This design was run with a modified .lib file in place of the original IHP SG13G2 PDK's. Gate delays, capacitances and power were changed (see the excerpt below), so these are not the results of the original IHP SG13G2. The PDK's .lef, .gds and wire RC files are unchanged.

File: src/rtl/ram_responder.sv
// ram_responder
//   Synchronous single-port RAM at the memory end of the wr_en/rd_en/address/
//   data_in/data_out pin protocol. After every reset a built-in init FSM
//   clears the whole array, so a read never returns X. Reads are pipelined
//   (RD_LAT = 1 or 2) and flagged with rd_valid.
//
// Ports
//   clk          in   1       single clock, all logic on posedge
//   rst          in   1       synchronous, active-low reset
//   wr_en        in   1       write strobe
//   rd_en        in   1       read strobe
//   address      in   ADDR_W  word address
//   data_in      in   WIDTH   write data
//   data_out     out  WIDTH   read data, holds the last read value
//   rd_valid     out  1       1-cycle pulse with each read result
//   busy         out  1       high while the array is being cleared
//   err_drop     out  1       1-cycle pulse: access discarded while busy
//   addr_err     out  1       1-cycle pulse: access with address >= DEPTH
//   inj_par_err  in   1       (RAM_PARITY_EN only) invert stored parity on write
//   parity_err   out  1       (RAM_PARITY_EN only) parity mismatch, with rd_valid
//
// Configuration
//   RAM_PARITY_EN : when defined, each word carries an even-parity bit.
//   WIDTH / DEPTH default to `WIDTH / `DEPTH, falling back to 8 / 12.
//   DEPTH must be at least 2.

`ifndef WIDTH
`define WIDTH 8
`endif
`ifndef DEPTH
`define DEPTH 12
`endif

module ram_responder #(
  parameter int WIDTH  = `WIDTH,
  parameter int DEPTH  = `DEPTH,
  parameter int RD_LAT = 1,
  parameter int ADDR_W = $clog2(DEPTH)
) (
  input  logic              clk,
  input  logic              rst,
  input  logic              wr_en,
  input  logic              rd_en,
  input  logic [ADDR_W-1:0] address,
  input  logic [WIDTH-1:0]  data_in,
`ifdef RAM_PARITY_EN
  input  logic              inj_par_err,
  output logic              parity_err,
`endif
  output logic [WIDTH-1:0]  data_out,
  output logic              rd_valid,
  output logic              busy,
  output logic              err_drop,
  output logic              addr_err
);

  localparam logic [ADDR_W:0]   DEPTH_W   = (ADDR_W+1)'(DEPTH);
  localparam logic [ADDR_W-1:0] LAST_ADDR = ADDR_W'(DEPTH - 1);

  typedef enum logic {S_INIT, S_READY} state_t;

  state_t              state_q, state_d;
  logic [ADDR_W-1:0]   init_ptr_q, init_ptr_d;
  logic [WIDTH-1:0]    mem_q [DEPTH];

  logic                ready;
  logic                addr_ok;
  logic                rd_fire;
  logic [WIDTH-1:0]    rd_word;
  logic                mem_we;
  logic [ADDR_W-1:0]   mem_waddr;
  logic [WIDTH-1:0]    mem_wdata;

  logic                s1_valid_q, s1_valid_d;
  logic [WIDTH-1:0]    s1_data_q, s1_data_d;
  logic                err_drop_q, err_drop_d;
  logic                addr_err_q, addr_err_d;

`ifdef RAM_PARITY_EN
  logic                par_q [DEPTH];
  logic                mem_wpar;
  logic                s1_perr_q, s1_perr_d;
`endif

  assign ready   = (state_q == S_READY);
  assign busy    = (state_q == S_INIT);
  assign addr_ok = ({1'b0, address} < DEPTH_W);
  assign rd_fire = ready && rd_en;
  assign rd_word = addr_ok ? mem_q[address] : '0;

  // Init sequencer: one word cleared per cycle, handing over to READY
  // once the last address has been written.
  always_comb begin
    state_d    = state_q;
    init_ptr_d = init_ptr_q;
    if (state_q == S_INIT) begin
      init_ptr_d = init_ptr_q + ADDR_W'(1);
      if (init_ptr_q == LAST_ADDR) begin
        state_d    = S_READY;
        init_ptr_d = '0;
      end
    end
  end

  // Single write port shared by the clear sequence and user writes;
  // out-of-range user writes never enable it.
  always_comb begin
    mem_we    = 1'b0;
    mem_waddr = address;
    mem_wdata = data_in;
    if (!ready) begin
      mem_we    = 1'b1;
      mem_waddr = init_ptr_q;
      mem_wdata = '0;
    end else if (wr_en && addr_ok) begin
      mem_we = 1'b1;
    end
  end

`ifdef RAM_PARITY_EN
  assign mem_wpar = ready ? ((^data_in) ^ inj_par_err) : 1'b0;
`endif

  // First read stage; data is captured from the pre-write array contents,
  // which gives read-first behaviour for a same-address read/write.
  always_comb begin
    s1_valid_d = rd_fire;
    s1_data_d  = rd_fire ? rd_word : s1_data_q;
    err_drop_d = busy && (wr_en || rd_en);
    addr_err_d = ready && (wr_en || rd_en) && !addr_ok;
`ifdef RAM_PARITY_EN
    s1_perr_d  = rd_fire && addr_ok && ((^mem_q[address]) != par_q[address]);
`endif
  end

  always_ff @(posedge clk) begin
    if (!rst) begin
      state_q    <= S_INIT;
      init_ptr_q <= '0;
      s1_valid_q <= 1'b0;
      s1_data_q  <= '0;
      err_drop_q <= 1'b0;
      addr_err_q <= 1'b0;
`ifdef RAM_PARITY_EN
      s1_perr_q  <= 1'b0;
`endif
    end else begin
      state_q    <= state_d;
      init_ptr_q <= init_ptr_d;
      s1_valid_q <= s1_valid_d;
      s1_data_q  <= s1_data_d;
      err_drop_q <= err_drop_d;
      addr_err_q <= addr_err_d;
`ifdef RAM_PARITY_EN
      s1_perr_q  <= s1_perr_d;
`endif
    end
  end

  // Storage array has no reset; the init sequence clears it after reset.
  always_ff @(posedge clk) begin
    if (rst && mem_we) begin
      mem_q[mem_waddr] <= mem_wdata;
`ifdef RAM_PARITY_EN
      par_q[mem_waddr] <= mem_wpar;
`endif
    end
  end

  assign err_drop = err_drop_q;
  assign addr_err = addr_err_q;

  generate
    if (RD_LAT == 2) begin : g_lat2
      logic             s2_valid_q, s2_valid_d;
      logic [WIDTH-1:0] s2_data_q, s2_data_d;
`ifdef RAM_PARITY_EN
      logic             s2_perr_q, s2_perr_d;
`endif

      always_comb begin
        s2_valid_d = s1_valid_q;
        s2_data_d  = s1_valid_q ? s1_data_q : s2_data_q;
`ifdef RAM_PARITY_EN
        s2_perr_d  = s1_perr_q;
`endif
      end

      always_ff @(posedge clk) begin
        if (!rst) begin
          s2_valid_q <= 1'b0;
          s2_data_q  <= '0;
`ifdef RAM_PARITY_EN
          s2_perr_q  <= 1'b0;
`endif
        end else begin
          s2_valid_q <= s2_valid_d;
          s2_data_q  <= s2_data_d;
`ifdef RAM_PARITY_EN
          s2_perr_q  <= s2_perr_d;
`endif
        end
      end

      assign rd_valid = s2_valid_q;
      assign data_out = s2_data_q;
`ifdef RAM_PARITY_EN
      assign parity_err = s2_perr_q;
`endif
    end else begin : g_lat1
      assign rd_valid = s1_valid_q;
      assign data_out = s1_data_q;
`ifdef RAM_PARITY_EN
      assign parity_err = s1_perr_q;
`endif
    end
  endgenerate

endmodule

File: config.mk
export PLATFORM = ihp-sg13g2
export DESIGN_NAME = ram_responder
export DESIGN_NICKNAME = d
export VERILOG_FILES = /design/src/rtl/ram_responder.sv
export SDC_FILE = /design/constraint.sdc
export NUM_CORES = 1
export LEC_CHECK = 0
export BUFFER_PORTS_ARGS = -buffer_cell sg13g2_buf_2
export CORE_ASPECT_RATIO = 0.5
export CORE_UTILIZATION = 40
export DETAILED_ROUTE_END_ITERATION = 10
export LIB_FILES = /design/modified/sg13g2_stdcell_typ_1p20V_25C.lib
export PLACE_DENSITY = 0.57
export SLEW_MARGIN = 25
export SYNTH_ARGS = -nofsm -noshare
export SYNTH_HDL_FRONTEND = slang
export SYNTH_SLANG_ARGS = --single-unit
File: constraint.sdc
create_clock -name clk -period 1.4 [get_ports clk]
set_clock_uncertainty 0.1 [all_clocks]
set_input_delay 0.14 -clock clk [delete_from_list [all_inputs] [get_ports clk]]
set_output_delay 0.14 -clock clk [all_outputs]
set_load 0.01 [all_outputs]
File: ihp-sg13g2_excerpts/config.mk
# Excerpt of ihp-sg13g2/config.mk
# The design's config.mk overrides what is set with ?=.
export DONT_USE_CELLS += \
sg13g2_lgcp_1 \
sg13g2_sighold \
sg13g2_slgcp_1 \
sg13g2_dfrbp_2
export IO_PLACER_V ?= Metal2
export IO_PLACER_H ?= Metal3
export MIN_ROUTING_LAYER    ?= Metal2
export MAX_ROUTING_LAYER    ?= Metal5
File: ihp-sg13g2_excerpts/tech.lef
# Excerpt of ihp-sg13g2/lef/sg13g2_tech.lef
LAYER Metal2
  TYPE ROUTING ;
  DIRECTION VERTICAL ;
  PITCH 0.48 ;
  WIDTH 0.20 ;
END Metal2
LAYER Metal3
  TYPE ROUTING ;
  DIRECTION HORIZONTAL ;
  PITCH 0.42 ;
  WIDTH 0.20 ;
END Metal3
LAYER Metal4
  TYPE ROUTING ;
  DIRECTION VERTICAL ;
  PITCH 0.48 ;
  WIDTH 0.20 ;
END Metal4
LAYER Metal5
  TYPE ROUTING ;
  DIRECTION HORIZONTAL ;
  PITCH 0.42 ;
  WIDTH 0.20 ;
END Metal5
# Excerpt of ihp-sg13g2/lef/sg13g2_stdcell.lef
SITE CoreSite
  CLASS CORE ;
  SIZE 0.48 BY 3.78 ;
END CoreSite
File: ihp-sg13g2_excerpts/setRC.tcl
# Excerpt of ihp-sg13g2/setRC.tcl
# kohm/um and pF/um, for estimates until the routed wires are extracted.
set_layer_rc -layer Metal2 -resistance 2.53519E-03 -capacitance 1.69121E-04
set_layer_rc -layer Metal3 -resistance 1.54329E-03 -capacitance 1.82832E-04
set_layer_rc -layer Metal4 -resistance 6.31424E-04 -capacitance 1.66454E-04
set_layer_rc -layer Metal5 -resistance 6.84051E-04 -capacitance 8.57431E-05
set_wire_rc -signal -resistance 2.07259E-03 -capacitance 1.73072E-04
set_wire_rc -clock -resistance 2.48603E-03 -capacitance 1.44812E-04
File: ihp-sg13g2_excerpts/modified/cells.lib
/* modified .lib: these are not the original PDK's values */
/* Excerpt of the modified library that the flow read. It holds, for a selection of cell families,
   the type with the most instances after synthesis (run 1). Some cells of the worst setup path
   after synthesis (run 1) are included. Delay tables are given for some arcs of that path, cut to
   the rows and columns near its slews and loads. Where several tables fit an arc's edges, the
   slowest sets its delay; tables that set no delay on this path are left out. Further tables are
   examples, with their first few index points only. Everything else is left out. */
/* /design/modified/sg13g2_stdcell_typ_1p20V_25C.lib (modified) */
library (sg13g2_stdcell_typ_1p20V_25C) {
  delay_model : table_lookup;
  capacitive_load_unit (1,pf);
  leakage_power_unit : "1pW";
  time_unit : "1ns";
  voltage_unit : "1V";
  nom_voltage : 1.2;
  power_lut_template (POWER_7x7ds1) {
    variable_1 : input_transition_time;
    variable_2 : total_output_net_capacitance;
  }
  lu_table_template (TIMING_DELAY_7x7ds1) {
    variable_1 : input_net_transition;
    variable_2 : total_output_net_capacitance;
  }
  power_lut_template (passive_POWER_7x1ds1) {
    variable_1 : input_transition_time;
  }
  cell (sg13g2_a21o_1) {
    area : 12.7008;
    pin (X) {
      direction : "output";
      function : "((A1*A2)+B1)";
      timing () {
        related_pin : "A2";
        timing_sense : positive_unate;
        timing_type : combinational;
        when : "!B1";
        cell_rise (TIMING_DELAY_7x7ds1) {
          index_1 ("0.0186, 0.0966, 0.174");
          index_2 ("0.001, 0.0234");
          values ( \
            "0.0872316, 0.159936", \
            "0.121448, 0.19459", \
            "0.146436, 0.220705" \
          );
        }
      }
    }
    pin (A1) {
      direction : "input";
      capacitance : 0.00298934;
      rise_capacitance : 0.00298098;
      fall_capacitance : 0.00299771;
    }
    pin (A2) {
      direction : "input";
      capacitance : 0.00308807;
      rise_capacitance : 0.00313653;
      fall_capacitance : 0.00303961;
    }
    pin (B1) {
      direction : "input";
      capacitance : 0.00289479;
      rise_capacitance : 0.00296556;
      fall_capacitance : 0.00282404;
    }
  }
  cell (sg13g2_a22oi_1) {
    area : 10.8486;
    cell_leakage_power : 179.136;
    pin (Y) {
      direction : "output";
      function : "!((A1*A2)+(B1*B2))";
    }
    pin (A1) {
      direction : "input";
      capacitance : 0.00341397;
      rise_capacitance : 0.00338863;
      fall_capacitance : 0.00343932;
    }
    pin (A2) {
      direction : "input";
      capacitance : 0.00340526;
      rise_capacitance : 0.00346177;
      fall_capacitance : 0.00334876;
    }
    pin (B1) {
      direction : "input";
      capacitance : 0.00334166;
      rise_capacitance : 0.00349256;
      fall_capacitance : 0.00319077;
    }
    pin (B2) {
      direction : "input";
      capacitance : 0.00331693;
      rise_capacitance : 0.00338667;
      fall_capacitance : 0.0032472;
    }
  }
  cell (sg13g2_and2_1) {
    area : 9.072;
    cell_leakage_power : 195.406;
    pin (X) {
      direction : "output";
      function : "(A*B)";
    }
    pin (A) {
      direction : "input";
      capacitance : 0.00226288;
      rise_capacitance : 0.00226449;
      fall_capacitance : 0.00226126;
    }
    pin (B) {
      direction : "input";
      capacitance : 0.00225715;
      rise_capacitance : 0.00230465;
      fall_capacitance : 0.00220964;
    }
  }
  cell (sg13g2_and4_1) {
    area : 14.5152;
    pin (X) {
      direction : "output";
      function : "(A*B*C*D)";
      timing () {
        related_pin : "D";
        timing_sense : positive_unate;
        timing_type : combinational;
        cell_rise (TIMING_DELAY_7x7ds1) {
          index_1 ("0.0186, 0.0966, 0.174");
          index_2 ("0.001, 0.0234");
          values ( \
            "0.162016, 0.258117", \
            "0.194438, 0.290984", \
            "0.218251, 0.31601" \
          );
        }
      }
    }
    pin (A) {
      direction : "input";
      capacitance : 0.0021091;
      rise_capacitance : 0.0020972;
      fall_capacitance : 0.00212099;
    }
    pin (B) {
      direction : "input";
      capacitance : 0.00222125;
      rise_capacitance : 0.00225193;
      fall_capacitance : 0.00219057;
    }
    pin (C) {
      direction : "input";
      capacitance : 0.00221716;
      rise_capacitance : 0.00225612;
      fall_capacitance : 0.00217819;
    }
    pin (D) {
      direction : "input";
      capacitance : 0.00222424;
      rise_capacitance : 0.00227161;
      fall_capacitance : 0.00217687;
    }
  }
  cell (sg13g2_buf_2) {
    area : 9.072;
    cell_leakage_power : 170.652;
    pin (X) {
      direction : "output";
      function : "A";
      timing () {
        related_pin : "A";
        timing_sense : positive_unate;
        timing_type : combinational;
        cell_fall (TIMING_DELAY_7x7ds1) {
          index_1 ("0.0186, 0.0966");
          index_2 ("0.001, 0.0468");
          values ( \
            "0.0531115, 0.106634", \
            "0.084676, 0.13933" \
          );
        }
      }
    }
    pin (A) {
      direction : "input";
      capacitance : 0.00230495;
      rise_capacitance : 0.00234344;
      fall_capacitance : 0.00226646;
    }
  }
  cell (sg13g2_dfrbpq_1) {
    area : 48.9888;
    cell_leakage_power : 393.097;
    pin (Q) {
      direction : "output";
      function : "IQ";
      timing () {
        related_pin : "CLK";
        timing_sense : non_unate;
        timing_type : rising_edge;
        cell_rise (TIMING_DELAY_7x7ds1) {
          index_1 ("0.0186, 0.0966");
          index_2 ("0.001, 0.0234");
          values ( \
            "0.12505, 0.177245", \
            "0.155106, 0.207762" \
          );
        }
      }
    }
    pin (CLK) {
      direction : "input";
      capacitance : 0.00332362;
      rise_capacitance : 0.00356322;
      fall_capacitance : 0.00304408;
      internal_power () {
        rise_power (passive_POWER_7x1ds1) {
          index_1 ("0.0186, 0.0966, 0.174");
          values ( \
            "0.0108259, 0.0104473, 0.0104732" \
          );
        }
      }
    }
    pin (D) {
      direction : "input";
      capacitance : 0.00170354;
      rise_capacitance : 0.00169144;
      fall_capacitance : 0.00171566;
    }
    pin (RESET_B) {
      direction : "input";
      capacitance : 0.00610399;
      rise_capacitance : 0.00611591;
      fall_capacitance : 0.00609406;
    }
    ff (IQ,IQN) {
      clear : "RESET_B'";
      clocked_on : "CLK";
      next_state : "D";
    }
  }
  cell (sg13g2_inv_1) {
    area : 5.4432;
    cell_leakage_power : 86.3144;
    pin (Y) {
      direction : "output";
      function : "!(A)";
      timing () {
        related_pin : "A";
        timing_sense : negative_unate;
        timing_type : combinational;
        cell_rise (TIMING_DELAY_7x7ds1) {
          index_1 ("0.0186, 0.0966");
          index_2 ("0.001, 0.0234");
          values ( \
            "0.0129558, 0.053485", \
            "0.025095, 0.0802488" \
          );
        }
      }
    }
    pin (A) {
      direction : "input";
      capacitance : 0.00283878;
      rise_capacitance : 0.00289001;
      fall_capacitance : 0.00278755;
    }
  }
  cell (sg13g2_mux2_1) {
    area : 18.144;
    cell_leakage_power : 169.974;
    pin (X) {
      direction : "output";
      function : "(!S*A0)+(S*A1)";
      timing () {
        related_pin : "S";
        timing_sense : negative_unate;
        timing_type : combinational;
        when : "(A0 * !A1)";
        cell_fall (TIMING_DELAY_7x7ds1) {
          index_1 ("0.0186, 0.0966");
          index_2 ("0.001, 0.0234");
          values ( \
            "0.108113, 0.159654", \
            "0.134154, 0.185638" \
          );
        }
      }
      internal_power () {
        related_pin : "S";
        rise_power (POWER_7x7ds1) {
          index_1 ("0.0186, 0.0966, 0.174");
          index_2 ("0.001, 0.0234");
          values ( \
            "0.00717065, 0.00747132", \
            "0.00709849, 0.00738392", \
            "0.00707384, 0.00730334" \
          );
        }
      }
    }
    pin (A0) {
      direction : "input";
      capacitance : 0.00236347;
      rise_capacitance : 0.00239956;
      fall_capacitance : 0.00232737;
    }
    pin (A1) {
      direction : "input";
      capacitance : 0.00245192;
      rise_capacitance : 0.00248787;
      fall_capacitance : 0.00241597;
    }
    pin (S) {
      direction : "input";
      capacitance : 0.00429276;
      rise_capacitance : 0.0043321;
      fall_capacitance : 0.00425343;
    }
  }
  cell (sg13g2_nand2b_1) {
    area : 9.072;
    cell_leakage_power : 151.769;
    pin (Y) {
      direction : "output";
      function : "!(!A_N*B)";
      timing () {
        related_pin : "A_N";
        timing_sense : positive_unate;
        timing_type : combinational;
        cell_rise (TIMING_DELAY_7x7ds1) {
          index_1 ("0.0186, 0.0966, 0.174");
          index_2 ("0.001, 0.0234, 0.039");
          values ( \
            "0.0562571, 0.126968, 0.173971", \
            "0.0922764, 0.163604, 0.210808", \
            "0.114993, 0.186973, 0.234103" \
          );
        }
      }
    }
    pin (A_N) {
      direction : "input";
      capacitance : 0.00204038;
      rise_capacitance : 0.00206761;
      fall_capacitance : 0.00201316;
    }
    pin (B) {
      direction : "input";
      capacitance : 0.00275309;
      rise_capacitance : 0.00286078;
      fall_capacitance : 0.00264541;
    }
  }
  cell (sg13g2_nor2_2) {
    area : 10.8864;
    pin (Y) {
      direction : "output";
      function : "!(A+B)";
      timing () {
        related_pin : "A";
        timing_sense : negative_unate;
        timing_type : combinational;
        cell_rise (TIMING_DELAY_7x7ds1) {
          index_1 ("0.0186, 0.0966");
          index_2 ("0.001, 0.0234, 0.039");
          values ( \
            "0.0252125, 0.0679699, 0.0969984", \
            "0.040146, 0.0876147, 0.117153" \
          );
        }
      }
    }
    pin (A) {
      direction : "input";
      capacitance : 0.00748628;
      rise_capacitance : 0.0074273;
      fall_capacitance : 0.00754526;
    }
    pin (B) {
      direction : "input";
      capacitance : 0.00722957;
      rise_capacitance : 0.00741894;
      fall_capacitance : 0.00704019;
    }
  }
  cell (sg13g2_nor2b_1) {
    area : 9.072;
    cell_leakage_power : 194.084;
    pin (Y) {
      direction : "output";
      function : "!(A+!B_N)";
    }
    pin (A) {
      direction : "input";
      capacitance : 0.00377129;
      rise_capacitance : 0.00386662;
      fall_capacitance : 0.00367596;
    }
    pin (B_N) {
      direction : "input";
      capacitance : 0.00292305;
      rise_capacitance : 0.00296201;
      fall_capacitance : 0.0028841;
    }
  }
  cell (sg13g2_o21ai_1) {
    area : 9.072;
    cell_leakage_power : 121.574;
    pin (Y) {
      direction : "output";
      function : "!((A1+A2)*B1)";
      timing () {
        related_pin : "A1";
        timing_sense : negative_unate;
        timing_type : combinational;
        cell_rise (TIMING_DELAY_7x7ds1) {
          index_1 ("0.0186, 0.0966, 0.174");
          index_2 ("0.001, 0.0234, 0.039");
          values ( \
            "0.0401049, 0.134176, 0.19859", \
            "0.057209, 0.153619, 0.218203", \
            "0.0683304, 0.170259, 0.235079" \
          );
        }
      }
      internal_power () {
        related_pin : "B1";
        rise_power (POWER_7x7ds1) {
          index_1 ("0.0186, 0.0966, 0.174");
          index_2 ("0.001, 0.0234");
          values ( \
            "0.00198506, 0.00258703", \
            "0.00180529, 0.00231037", \
            "0.00197909, 0.00214082" \
          );
        }
      }
    }
    pin (A1) {
      direction : "input";
      capacitance : 0.00364127;
      rise_capacitance : 0.00374131;
      fall_capacitance : 0.00354123;
    }
    pin (A2) {
      direction : "input";
      capacitance : 0.00360785;
      rise_capacitance : 0.00380974;
      fall_capacitance : 0.00340595;
    }
    pin (B1) {
      direction : "input";
      capacitance : 0.0034664;
      rise_capacitance : 0.00356359;
      fall_capacitance : 0.00336921;
    }
  }
  cell (sg13g2_tiehi) {
    area : 7.2576;
    cell_leakage_power : 47.0335;
    pin (L_HI) {
      direction : "output";
      function : "1";
    }
  }
  cell (sg13g2_xor2_1) {
    area : 14.5152;
    cell_leakage_power : 206.995;
    pin (X) {
      direction : "output";
      function : "(A^B)";
      timing () {
        related_pin : "A";
        timing_sense : non_unate;
        timing_type : combinational;
        cell_rise (TIMING_DELAY_7x7ds1) {
          index_1 ("0.0186, 0.0966, 0.174");
          index_2 ("0.001, 0.0234");
          values ( \
            "0.0440446, 0.143", \
            "0.0655047, 0.167825", \
            "0.0786375, 0.188723" \
          );
        }
      }
    }
    pin (A) {
      direction : "input";
      capacitance : 0.00528565;
      rise_capacitance : 0.00534856;
      fall_capacitance : 0.00522273;
    }
    pin (B) {
      direction : "input";
      capacitance : 0.00472476;
      rise_capacitance : 0.00479943;
      fall_capacitance : 0.00465009;
    }
  }
}
The following results are with the modified .lib, not the original.
Use of the excerpt's cells after synthesis (run 1)

Instances and area:

| cell             | number | area (µm²) |
|---|---|---|
| dfrbpq_1         | 112    | 5,486.7 |
| mux2_1           | 112    | 2,032.1 |
| o21ai_1          | 55     | 499.0 |
| nand2b_1         | 37     | 335.7 |
| buf_2            | 19     | 172.4 |
| a22oi_1          | 16     | 173.6 |
| and2_1           | 14     | 127.0 |
| nor2b_1          | 10     | 90.7 |
| a21o_1           | 2      | 25.4 |
| inv_1            | 2      | 10.9 |
| and4_1           | 1      | 14.5 |
| xor2_1           | 1      | 14.5 |
| nor2_2           | 1      | 10.9 |
| tiehi            | 1      | 7.3 |
| other types (15) | 70     | 709.4 |
| all cells        | 453    | 9,710.1 |

Slew, load and delay along the worst setup path after synthesis (run 1)

OpenSTA, ideal clock, no wires.

Path type: input to register
Arrival at the input port: 0.1400 ns

Arcs:

| cell   | timing arc | edge in and out | slew at the input (ns) | fanout | load (pF) | cell delay (ns) | output arrival (ns) |
|---|---|---|---|---|---|---|---|
| buf_2  | A to X     | fall to fall    | 0.0000                 | 7      | 0.0226    | 0.0707          | 0.2107 |
| nor2_2 | A to Y     | fall to rise    | 0.0405                 | 5      | 0.0167    | 0.0603          | 0.2709 |
| a21o_1 | A2 to X    | rise to rise    | 0.0562                 | 3      | 0.0078    | 0.1258          | 0.3968 |
| and4_1 | D to X     | rise to rise    | 0.0485                 | 1      | 0.0023    | 0.1802          | 0.5770 |
| buf_2  | A to X     | rise to rise    | 0.0430                 | 8      | 0.0347    | 0.1040          | 0.6810 |
| mux2_1 | S to X     | rise to fall    | 0.0703                 | 1      | 0.0017    | 0.1270          | 0.8080 |

Arrival: 0.8080 ns
Required time: 1.2042 ns
Slack: 0.3962 ns

The following results are with the modified .lib, not the original.
==> flow_summary.toml, run 1 <==
[status]
status = "finished, violations left"
violations = "max-fanout violations"

[sta]
tightest_slew_ns = 0.315
drv_slew = 0
timing.final.crit_period_ns = 1.31
hold_viol_final = 0
clock.fmax_mhz = 764
drv_fanout = 1
rsz0062_at_grt = "no"
layout_setup_ws_ns = 0.0911
finalSetupTns_ns = 0
slew_headroom_pct = 87.4
setup_viol = 0
fin_crit_sh_pct = 93.5

[clock_network]
cts_root_buffer = "buf_8"
cts_tree = "done"
clkSlewWorstSetupHoldPaths_ns = 0.03
cts_buffer_depth = 2
clk_latency_ns = 0.24
numCtsBuffers = 17
clkSinkCount = 112
htreeDepth = 4
postCtsSetupRepairBufs = 0

[grt]
grt_pass1_vias = 3824
grt_pass1_wl_mm = 25.8
grt_max_degree = 17
grt_util_all_layers_pct = 6.19
grt_overflow = 0
grt_use_metal2_pct = 13.5
grt-busiest-layer = "Metal2"
metal3_usage_pct = 11.4
use_metal4_pct = 0
antenna_found_initial = 0

[worst_setup_path]
end_kind = "register"
crit_end = "addr_err"
path_max_fanout = 7
startpoint = "rst"
r2r_cells = 5
crit_arrival_ns = 1.36
crit_type = "primary input to register"
reg2reg_to = "addr_err"
r2r_slack_ns = 0.13
critPathRequiredTime_ns = 1.45
regToRegStartpoint = "ready"
start_kind = "primary input"

[finish]
drive_gt1_share_pct = 10.4
fillCellCount = 1302
num_antenna_cells = 0
final_nets = 636
areaGrowthSynthToFinish_pct = 19.2

[logic_synthesis]
synth_top_area_share_pct = 56.5
ys_seq_area_share_pct = 56.5
synth_area_mm2 = 0.00971
synth_seq_cells = 112
synth_cells = 453
yosys.area.top_type = "dfrbpq_1"
ys_warn_count = 1
synth_area_leaders = "dfrbpq_1, mux2_1, o21ai_1, nand2b_1, a22oi_1"
synth_cell_types = 29
syn_area_per_cell_um2 = 21.4

[placed_design]
dp_hpwl_mm = 12.5
place_ws_ns = 0.106
globalplace.congestion = 0.436
portBuffers = 27

[floorplanning]
dieWidth_um = 255
core_mm2 = 0.0233
ioPinCount = 28
dieArea_mm2 = 0.0371
rows = 28
nWellTaps = 0
start_util_pct = 41.7
fp.dieH_um = 145

[drt]
ant_nets = 0
wl_per_cell_um = 27.1
via_per_inst = 5.72
drc = 0
routed_wl_mm = 16.8
dr_total_vias = 3538
first_pass_iters = 4
drt_iter0_markers = 90

[power_and_ir_drop]
power_density_mw_per_mm2 = 644
leakage_uw = 0.654
ir_drop_v = 0.0172

[job]
max_cap_violations = 0

[worst_hold_path]
hp-class = "primary input to register"
## kinds of logic (layout without fill, tap and decap cells)
kind of cell / count (synthesis) / after routing / share of synthesized area (%)
AO/OA/AOI/OAI: 84 / 84 / 8.72
multiplexers: 112 / 112 / 20.9
AND/OR/NAND/NOR: 99 / 99 / 9.32
buffers and inverters: 44 / 98 / 4.30
other: 1 / 112 / 0.0747
XOR/XNOR: 1 / 1 / 0.149
flip-flops: 112 / 112 / 56.5
## worst max-delay path: stages
cell	delay, ns
dlygate4sd3_1	0.30
buf_2	0.10
nand4_1	0.12
dlygate4sd3_1	0.35
nor2_1	0.04
dlygate4sd3_1	0.31
## registers in the layout, indices dropped and copies added (netlist names)
name        flops
err_drop        1
addr_err        1
rd_valid        1
ready           1
mem_q          96
init_ptr_q      4
data_out        8
## Yosys cell counts (all sizes together)
library cell and n:
a21o 2, a21oi 3, a221oi 8, a22oi 16, and2 14, and3 2
and4 1, buf 41, dfrbpq 112, inv 3, mux2 112, nand2 12
nand2b 37, nand3 9, nand3b 4, nand4 2, nor2 7, nor2b 10
nor3 1, o21ai 55, tiehi 1, xor2 1
## routing by layer
layer / wire, um / part of all wire, %
Metal3: 8490 / 51
Metal5: 0 / 0
Metal4: 95 / 0.57
Metal2: 8160 / 49
## layout make-up
| class | instances | area [um2] | share of cell area (%) |
|---|---|---|---|
| Inverter | 3 | 18.1 | 0.157 |
| Timing Repair Buffer | 78 | 702 | 6.06 |
| Multi-Input combinational cell | 296 | 3810 | 32.9 |
| Tie cell | 112 | 813 | 7.02 |
| Clock buffer | 17 | 749 | 6.47 |
| Sequential cell | 112 | 5490 | 47.4 |
## metrics by stage
stage	hold slack, ns	total power (uW)	instance area (um2)	utilization, %	instances
after global routing	0.0175	7650	11600	49.8	618
after global placement	0.140	4560	10700	46.0	594
after CTS	0.00562	7500	11600	49.7	618
final	0.0235	7460	11600	49.8	618
after detailed placement	0.140	4560	10700	46.0	594
after floorplan	0.121	4490	10500	-	564
## where the power goes
| part | internal [uW] | total, uW | switching (uW) |
|---|---|---|---|
| clock network | 1990 | 2920 | 924 |
| registers | 4260 | 4270 | 6.87 |
| logic | 109 | 273 | 164 |
| total | 6360 | 7460 | 1100 |
## layout by cell type (no fill, tap or decap), types with 2 or more instances in the layout
cell,count
inv_1,2
o21ai_1,55
and3_1,2
tiehi,112
nand3_1,9
buf_1,31
dfrbpq_1,112
nand4_1,2
a22oi_1,16
a221oi_1,8
a21o_1,2
nand3b_1,4
nor2b_1,10
and2_1,14
mux2_1,112
buf_2,40
nand2b_1,36
dlygate4sd3_1,7
nand2_1,9
buf_16,16
nor2_1,6
nand2_2,3
a21oi_1,2
## repair_timing
action                                  CTS  global route
resized for setup                         0             2
endpoints found under the setup margin    0             5
endpoints found under the hold margin     6             0
hold buffers                              7             0
## worst min path at each step
stage	startpoint	to	slack (ns)	cells past startpoint
floorplan	address[3]	addr_err	0.12	2
global placement	mem_q[5][0]	mem_q[5][0]	0.14	1
detailed placement	mem_q[8][3]	mem_q[8][3]	0.14	1
CTS	rd_en	rd_valid	0.006	2
global route	rd_en	rd_valid	0.02	2
finish	rd_en	rd_valid	0.02	2
No activity file was read; power rests on OpenSTA's default activity.
==> run 2, diff against run 1 <==
CORE_ASPECT_RATIO = 1.25   (was 0.5)
CORE_UTILIZATION = 50   (was 40)
PLACE_DENSITY = 0.72   (was 0.57)
The following results are with the modified .lib, not the original.
==> flow_summary.toml, run 2 (synthesis results as in run 1) <==
[power_and_ir_drop]
power_uw = 7430
leakage_uw = 0.435
ir_drop_v = 0.00896
power_density_mw_per_mm2 = 642

[clock_network]
htreeDepth = 4
cts_buffer_depth = 2
cts_root_buffer = "buf_8"
clkSinkCount = 112
cts_tree = "done"
clkSlewWorstSetupHoldPaths_ns = 0.02
clk_latency_ns = 0.24
postCtsSetupRepairBufs = 0
numCtsBuffers = 17

[job]
max_cap_violations = 0

[finish]
fillCellCount = 916
regMostFlops = "mem_q"
largest_reg_flops = 96
final_nets = 636
multi_input_area_mm2 = 0.00380
areaGrowthSynthToFinish_pct = 19.1
regArea_mm2 = 0.00549
num_antenna_cells = 0
drive_gt1_share_pct = 9.06
layout_common_cells = "mux2_1, dfrbpq_1, tiehi"

[drt]
routed_wl_mm = 16.5
wl_per_cell_um = 26.7
drc = 0
via_per_inst = 5.85
drt_iter0_markers = 267
first_pass_iters = 4
ant_nets = 0
dr_total_vias = 3618

[worst_setup_path]
crit_arrival_ns = 1.36
slowest_stage = "dlygate4sd3_1"
regToRegStartpoint = "ready"
critPathBufInv = 5
path_max_fanout = 7
critPathTopFamily = "buffers and inverters"
critPathRequiredTime_ns = 1.45
max_stage_delay_ns = 0.36
crit_chain = "buf_2 -> buf_1 -> buf_1 -> nand4_1 -> dlygate4sd3_1 -> nor2_1 -> dlygate4sd3_1"
start_kind = "primary input"
crit_type = "primary input to register"
end_kind = "register"
startpoint = "rst"

[grt]
grt_max_degree = 17
grt_pass1_vias = 3685
antenna_found_initial = 0
grt_pass1_wl_mm = 25.3
grt_overflow = 0
grt_util_all_layers_pct = 7.48

[floorplanning]
dieArea_mm2 = 0.0305
ioPinCount = 28
core_mm2 = 0.0188
nWellTaps = 0
fp.dieH_um = 191
start_util_pct = 51.7
rows = 40
dieWidth_um = 160

[placed_design]
dp_hpwl_mm = 12.1
globalplace.congestion = 0.494
portBuffers = 27

[sta]
hold_viol_final = 0
rsz0062_at_grt = "no"
fin_crit_sh_pct = 93.9
setup_viol = 0
timing.final.crit_period_ns = 1.31
clock.fmax_mhz = 761
drv_fanout = 1
tightest_slew_ns = 0.308
slew_headroom_pct = 87.7
finalSetupTns_ns = 0
drv_slew = 0

[status]
status = "finished, violations left"
violations = "max-fanout violations"

[worst_hold_path]
hp-class = "primary input to register"
hold_start = "data_in[0]"
-- run 2: through the flow --
stage	hold WS, ns	setup slack [ns]	utilization (%)	cells	instance area [um2]
floorplan	0.121	0.396	-	564	10500
global placement	0.139	0.114	56.9	593	10700
detailed placement	0.140	0.105	56.9	593	10700
CTS	0.0800	0.105	61.5	618	11600
global route	0.0823	0.0333	61.5	618	11600
finish	0.0893	0.0856	61.5	618	11600
-- run 2: final cells by class --
type,instances,area share [%]
repair buffers,78,6.05
inverters,3,0.157
multi-input cells,296,32.8
flip-flops and latches,112,47.4
tie cells,112,7.03
clock buffers,17,6.48
-- run 2: path summary, 6_finish.rpt --
path / cells after the start / end / slack [ns]
setup / recovery: 7 / addr_err / 0.09
hold / removal: 3 / mem_q[2][0] / 0.09
setup reg to reg: 5 / addr_err / 0.11
hold reg to reg: 1 / mem_q[6][1] / 0.14
-- run 2: power breakdown --
| group | internal (uW) | total, uW | switching [uW] |
|---|---|---|---|
| registers | 4260 | 4270 | 7.16 |
| logic | 107 | 269 | 162 |
| clock network | 1990 | 2890 | 903 |
-- run 2: timing repair --
| item | in CTS | in global routing |
|---|---|---|
| setup endpoints to repair | 0 | 0 |
| gates resized for setup | 0 | 0 |
| hold endpoints to repair | 8 | 0 |
| hold buffers | 8 | 0 |
-- run 2: worst register-to-register path, stage by stage (launching register included) --
cell	delay, ns
dfrbpq_1	0.18
buf_1	0.12
nand4_1	0.10
dlygate4sd3_1	0.36
nor2_1	0.03
dlygate4sd3_1	0.31
-- run 2: routing by layer --
| layer | share of wire [%] | routed length (um) | global-route usage (%) |
|---|---|---|---|
| Metal3 | 40 | 6550 | 10.5 |
| Metal4 | 4.5 | 738 | 0 |
| Metal5 | 0.073 | 12 | 0 |
| Metal2 | 56 | 9180 | 20.7 |
==> run 3, diff against run 2 <==
ABC_AREA = 1   (was unset)
PLACE_DENSITY = 0.71   (was 0.72)
The following results are with the modified .lib, not the original.
==> flow_summary.toml, run 3 <==
[placed_design]
globalplace.congestion = 0.510
portBuffers = 27
dp_hpwl_mm = 15.1
dpl_cell_area_mm2 = 0.0117
placed_cells = 909

[clock_network]
cts_root_buffer = "buf_8"
cts_tree = "done"
htreeDepth = 4
numCtsBuffers = 17
clk_latency_ns = 0.24
clkSlewWorstSetupHoldPaths_ns = 0.03
cts_buffer_depth = 2
clkSinkCount = 112

[finish]
largest_reg_flops = 96
final_common_cell = "nor2_1"
regMostFlops = "mem_q"
layout_common_cells = "nor2_1, o21ai_1, dfrbpq_1, tiehi, inv_1"
areaGrowthSynthToFinish_pct = 16.3
final_nets = 949
num_antenna_cells = 0
final_area_mm2 = 0.0125
drive_gt1_share_pct = 8.06
fin_cells = 931

[grt]
grt_pass1_wl_mm = 31.2
grt_max_degree = 17
grt_overflow = 0
grt_util_all_layers_pct = 8.37
grt_pass1_vias = 4925
antenna_found_initial = 0

[worst_hold_path]
worstHoldEndpoint = "mem_q[1][0]"
whs_path_depth = 4
hp-class = "primary input to register"
hold_start = "data_in[0]"

[floorplanning]
dieWidth_um = 166
start_util_pct = 50.6
ioPinCount = 28
fp.dieH_um = 199
rows = 43
nWellTaps = 0
dieArea_mm2 = 0.0331
core_mm2 = 0.0213

[sta]
finalSetupTns_ns = 0
fin_crit_sh_pct = 87.6
rsz0062_at_grt = "no"
timing.final.crit_period_ns = 1.23
drv_slew = 0
tightest_slew_ns = 0.293
clock.fmax_mhz = 815
drv_fanout = 1
holdWs_ns = 0.0252
slew_headroom_pct = 88.3
hold_viol_final = 0
setup_viol = 0

[logic_synthesis]
yosys.area.top_type = "dfrbpq_1"
synth_cell_types = 21
synth-main-ff-cell = "dfrbpq_1"
syn_area_per_cell_um2 = 14.3
ys_seq_area_share_pct = 50.9
synth_seq_cells = 112
synth_cells = 753
ys_warn_count = 1
synth_area_mm2 = 0.0108
synth_most_common_cell = "nor2_1"
synth_area_leaders = "dfrbpq_1, nor2_1, o21ai_1, inv_1, nand2_1"
synth_top_area_share_pct = 50.9
synth_commonest_cells = "nor2_1, o21ai_1, dfrbpq_1"

[worst_setup_path]
crit_type = "register to register"
start_kind = "register"
end_kind = "register"
reg2reg_to = "mem_q[3][1]"
r2r_cells = 10
critPathRequiredTime_ns = 1.44
r2r_slack_ns = 0.17
path_max_fanout = 8
regToRegStartpoint = "ready"
crit_arrival_ns = 1.27

[drt]
first_pass_iters = 4
wl_per_cell_um = 21.2
route.metal4.wl_mm = 1.18
wl_metal2_mm = 10.0
via_per_inst = 5.32
route.metal3.wl_mm = 8.50
drc = 0
dr_total_vias = 4953
routed_wl_mm = 19.7
drt_iter0_markers = 319
ant_nets = 0

[power_and_ir_drop]
leakage_uw = 0.514
pwr-share-seq_pct = 57.9
ir_drop_v = 0.0116
p_comb_share_pct = 7.7
power_density_mw_per_mm2 = 675
p_sw_uw = 1500
internal_power_uw = 6960
clkPwrFrac_pct = 34.4
swShare_pct = 17.7

[status]
violations = "max-fanout violations"
status = "finished, violations left"

[job]
max_cap_violations = 0
run 3: cell types whose count changed in the layout (fill, tap and decap cells not counted), moves of 9 or more:
cell      before  now
nand3_1        9    0
nor3_1         1   45
nand2b_1      37    0
a22oi_1       16    0
nor2_2         1   13
mux2_1       112    0
inv_1          2   93
nand2_1       10   63
buf_1         36   55
and2_1        14    0
nor2_1         6  190
o21ai_1       55  134
nor2b_1       10   34
run 3: logic make-up after synthesis:
kind of cell / share of synthesized area, %
buffers and inverters: 11.0
other: 0.0673
AO/OA/AOI/OAI: 12.1
AND/OR/NAND/NOR: 25.9
flip-flops: 50.9
run 3: worst max-delay path: stages, from the launching register on:
cell and delay [ns]:
dfrbpq_1 0.22, buf_1 0.14, nor2_1 0.04, inv_1 0.02, o21ai_1 0.05, inv_1 0.04
o21ai_1 0.14, nor2_2 0.11, buf_1 0.15, nand2_1 0.08, o21ai_1 0.03
run 3: power groups by stage:
stage	combinational, uW	clock (uW)	sequential, uW
global placement	623	0	4920
global route	745	3060	4930
detailed placement	636	0	4930
CTS	649	2950	4900
finish	655	2910	4900
floorplan	539	0	4870
run 3: final cells by class:
| cell class | count | area [um2] |
|---|---|---|
| fill | 1207 | 8760 |
| clock buffer | 17 | 749 |
| multi-input combinational | 498 | 4100 |
| sequential | 112 | 5490 |
| timing repair buffer | 96 | 847 |
| inverter | 96 | 539 |
| tie | 112 | 813 |
run 3: worst max path at each step:
stage	to	start	cells past startpoint
global route	mem_q[3][7]	ready	10
finish	mem_q[3][1]	ready	10
floorplan	mem_q[8][6]	ready	9
detailed placement	mem_q[11][4]	ready	10
global placement	mem_q[11][5]	ready	10
CTS	mem_q[11][3]	ready	10
run 3: repair_timing:
| action | 4_1_cts | 5_1_grt |
|---|---|---|
| setup endpoints to repair | 0 | 1 |
| hold endpoints to repair | 4 | 0 |
| resized for setup | 0 | 1 |
| setup buffers | 0 | 0 |
| hold buffers | 5 | 0 |
run 3: per-stage QoR:
| stage | total power (uW) | util (%) | worst slack [ns] |
|---|---|---|---|
| 6_report | 8460 | 58.9 | 0.174 |
| 5_1_grt | 8730 | 58.9 | 0.0526 |
| 4_1_cts | 8500 | 58.9 | 0.165 |
| 3_5_place_dp | 5560 | 55.0 | 0.178 |
| 3_3_place_gp | 5540 | 55.0 | 0.207 |
| 2_1_floorplan | 5410 | - | 0.484 |
run 3: layer usage:
layer,track usage [%],vias up,part of all wire (%)
Metal1,-,2679,-
Metal2,21.9,2171,51
Metal3,12.5,103,43
Metal4,0.238,0,6.0
Metal5,0,-,0
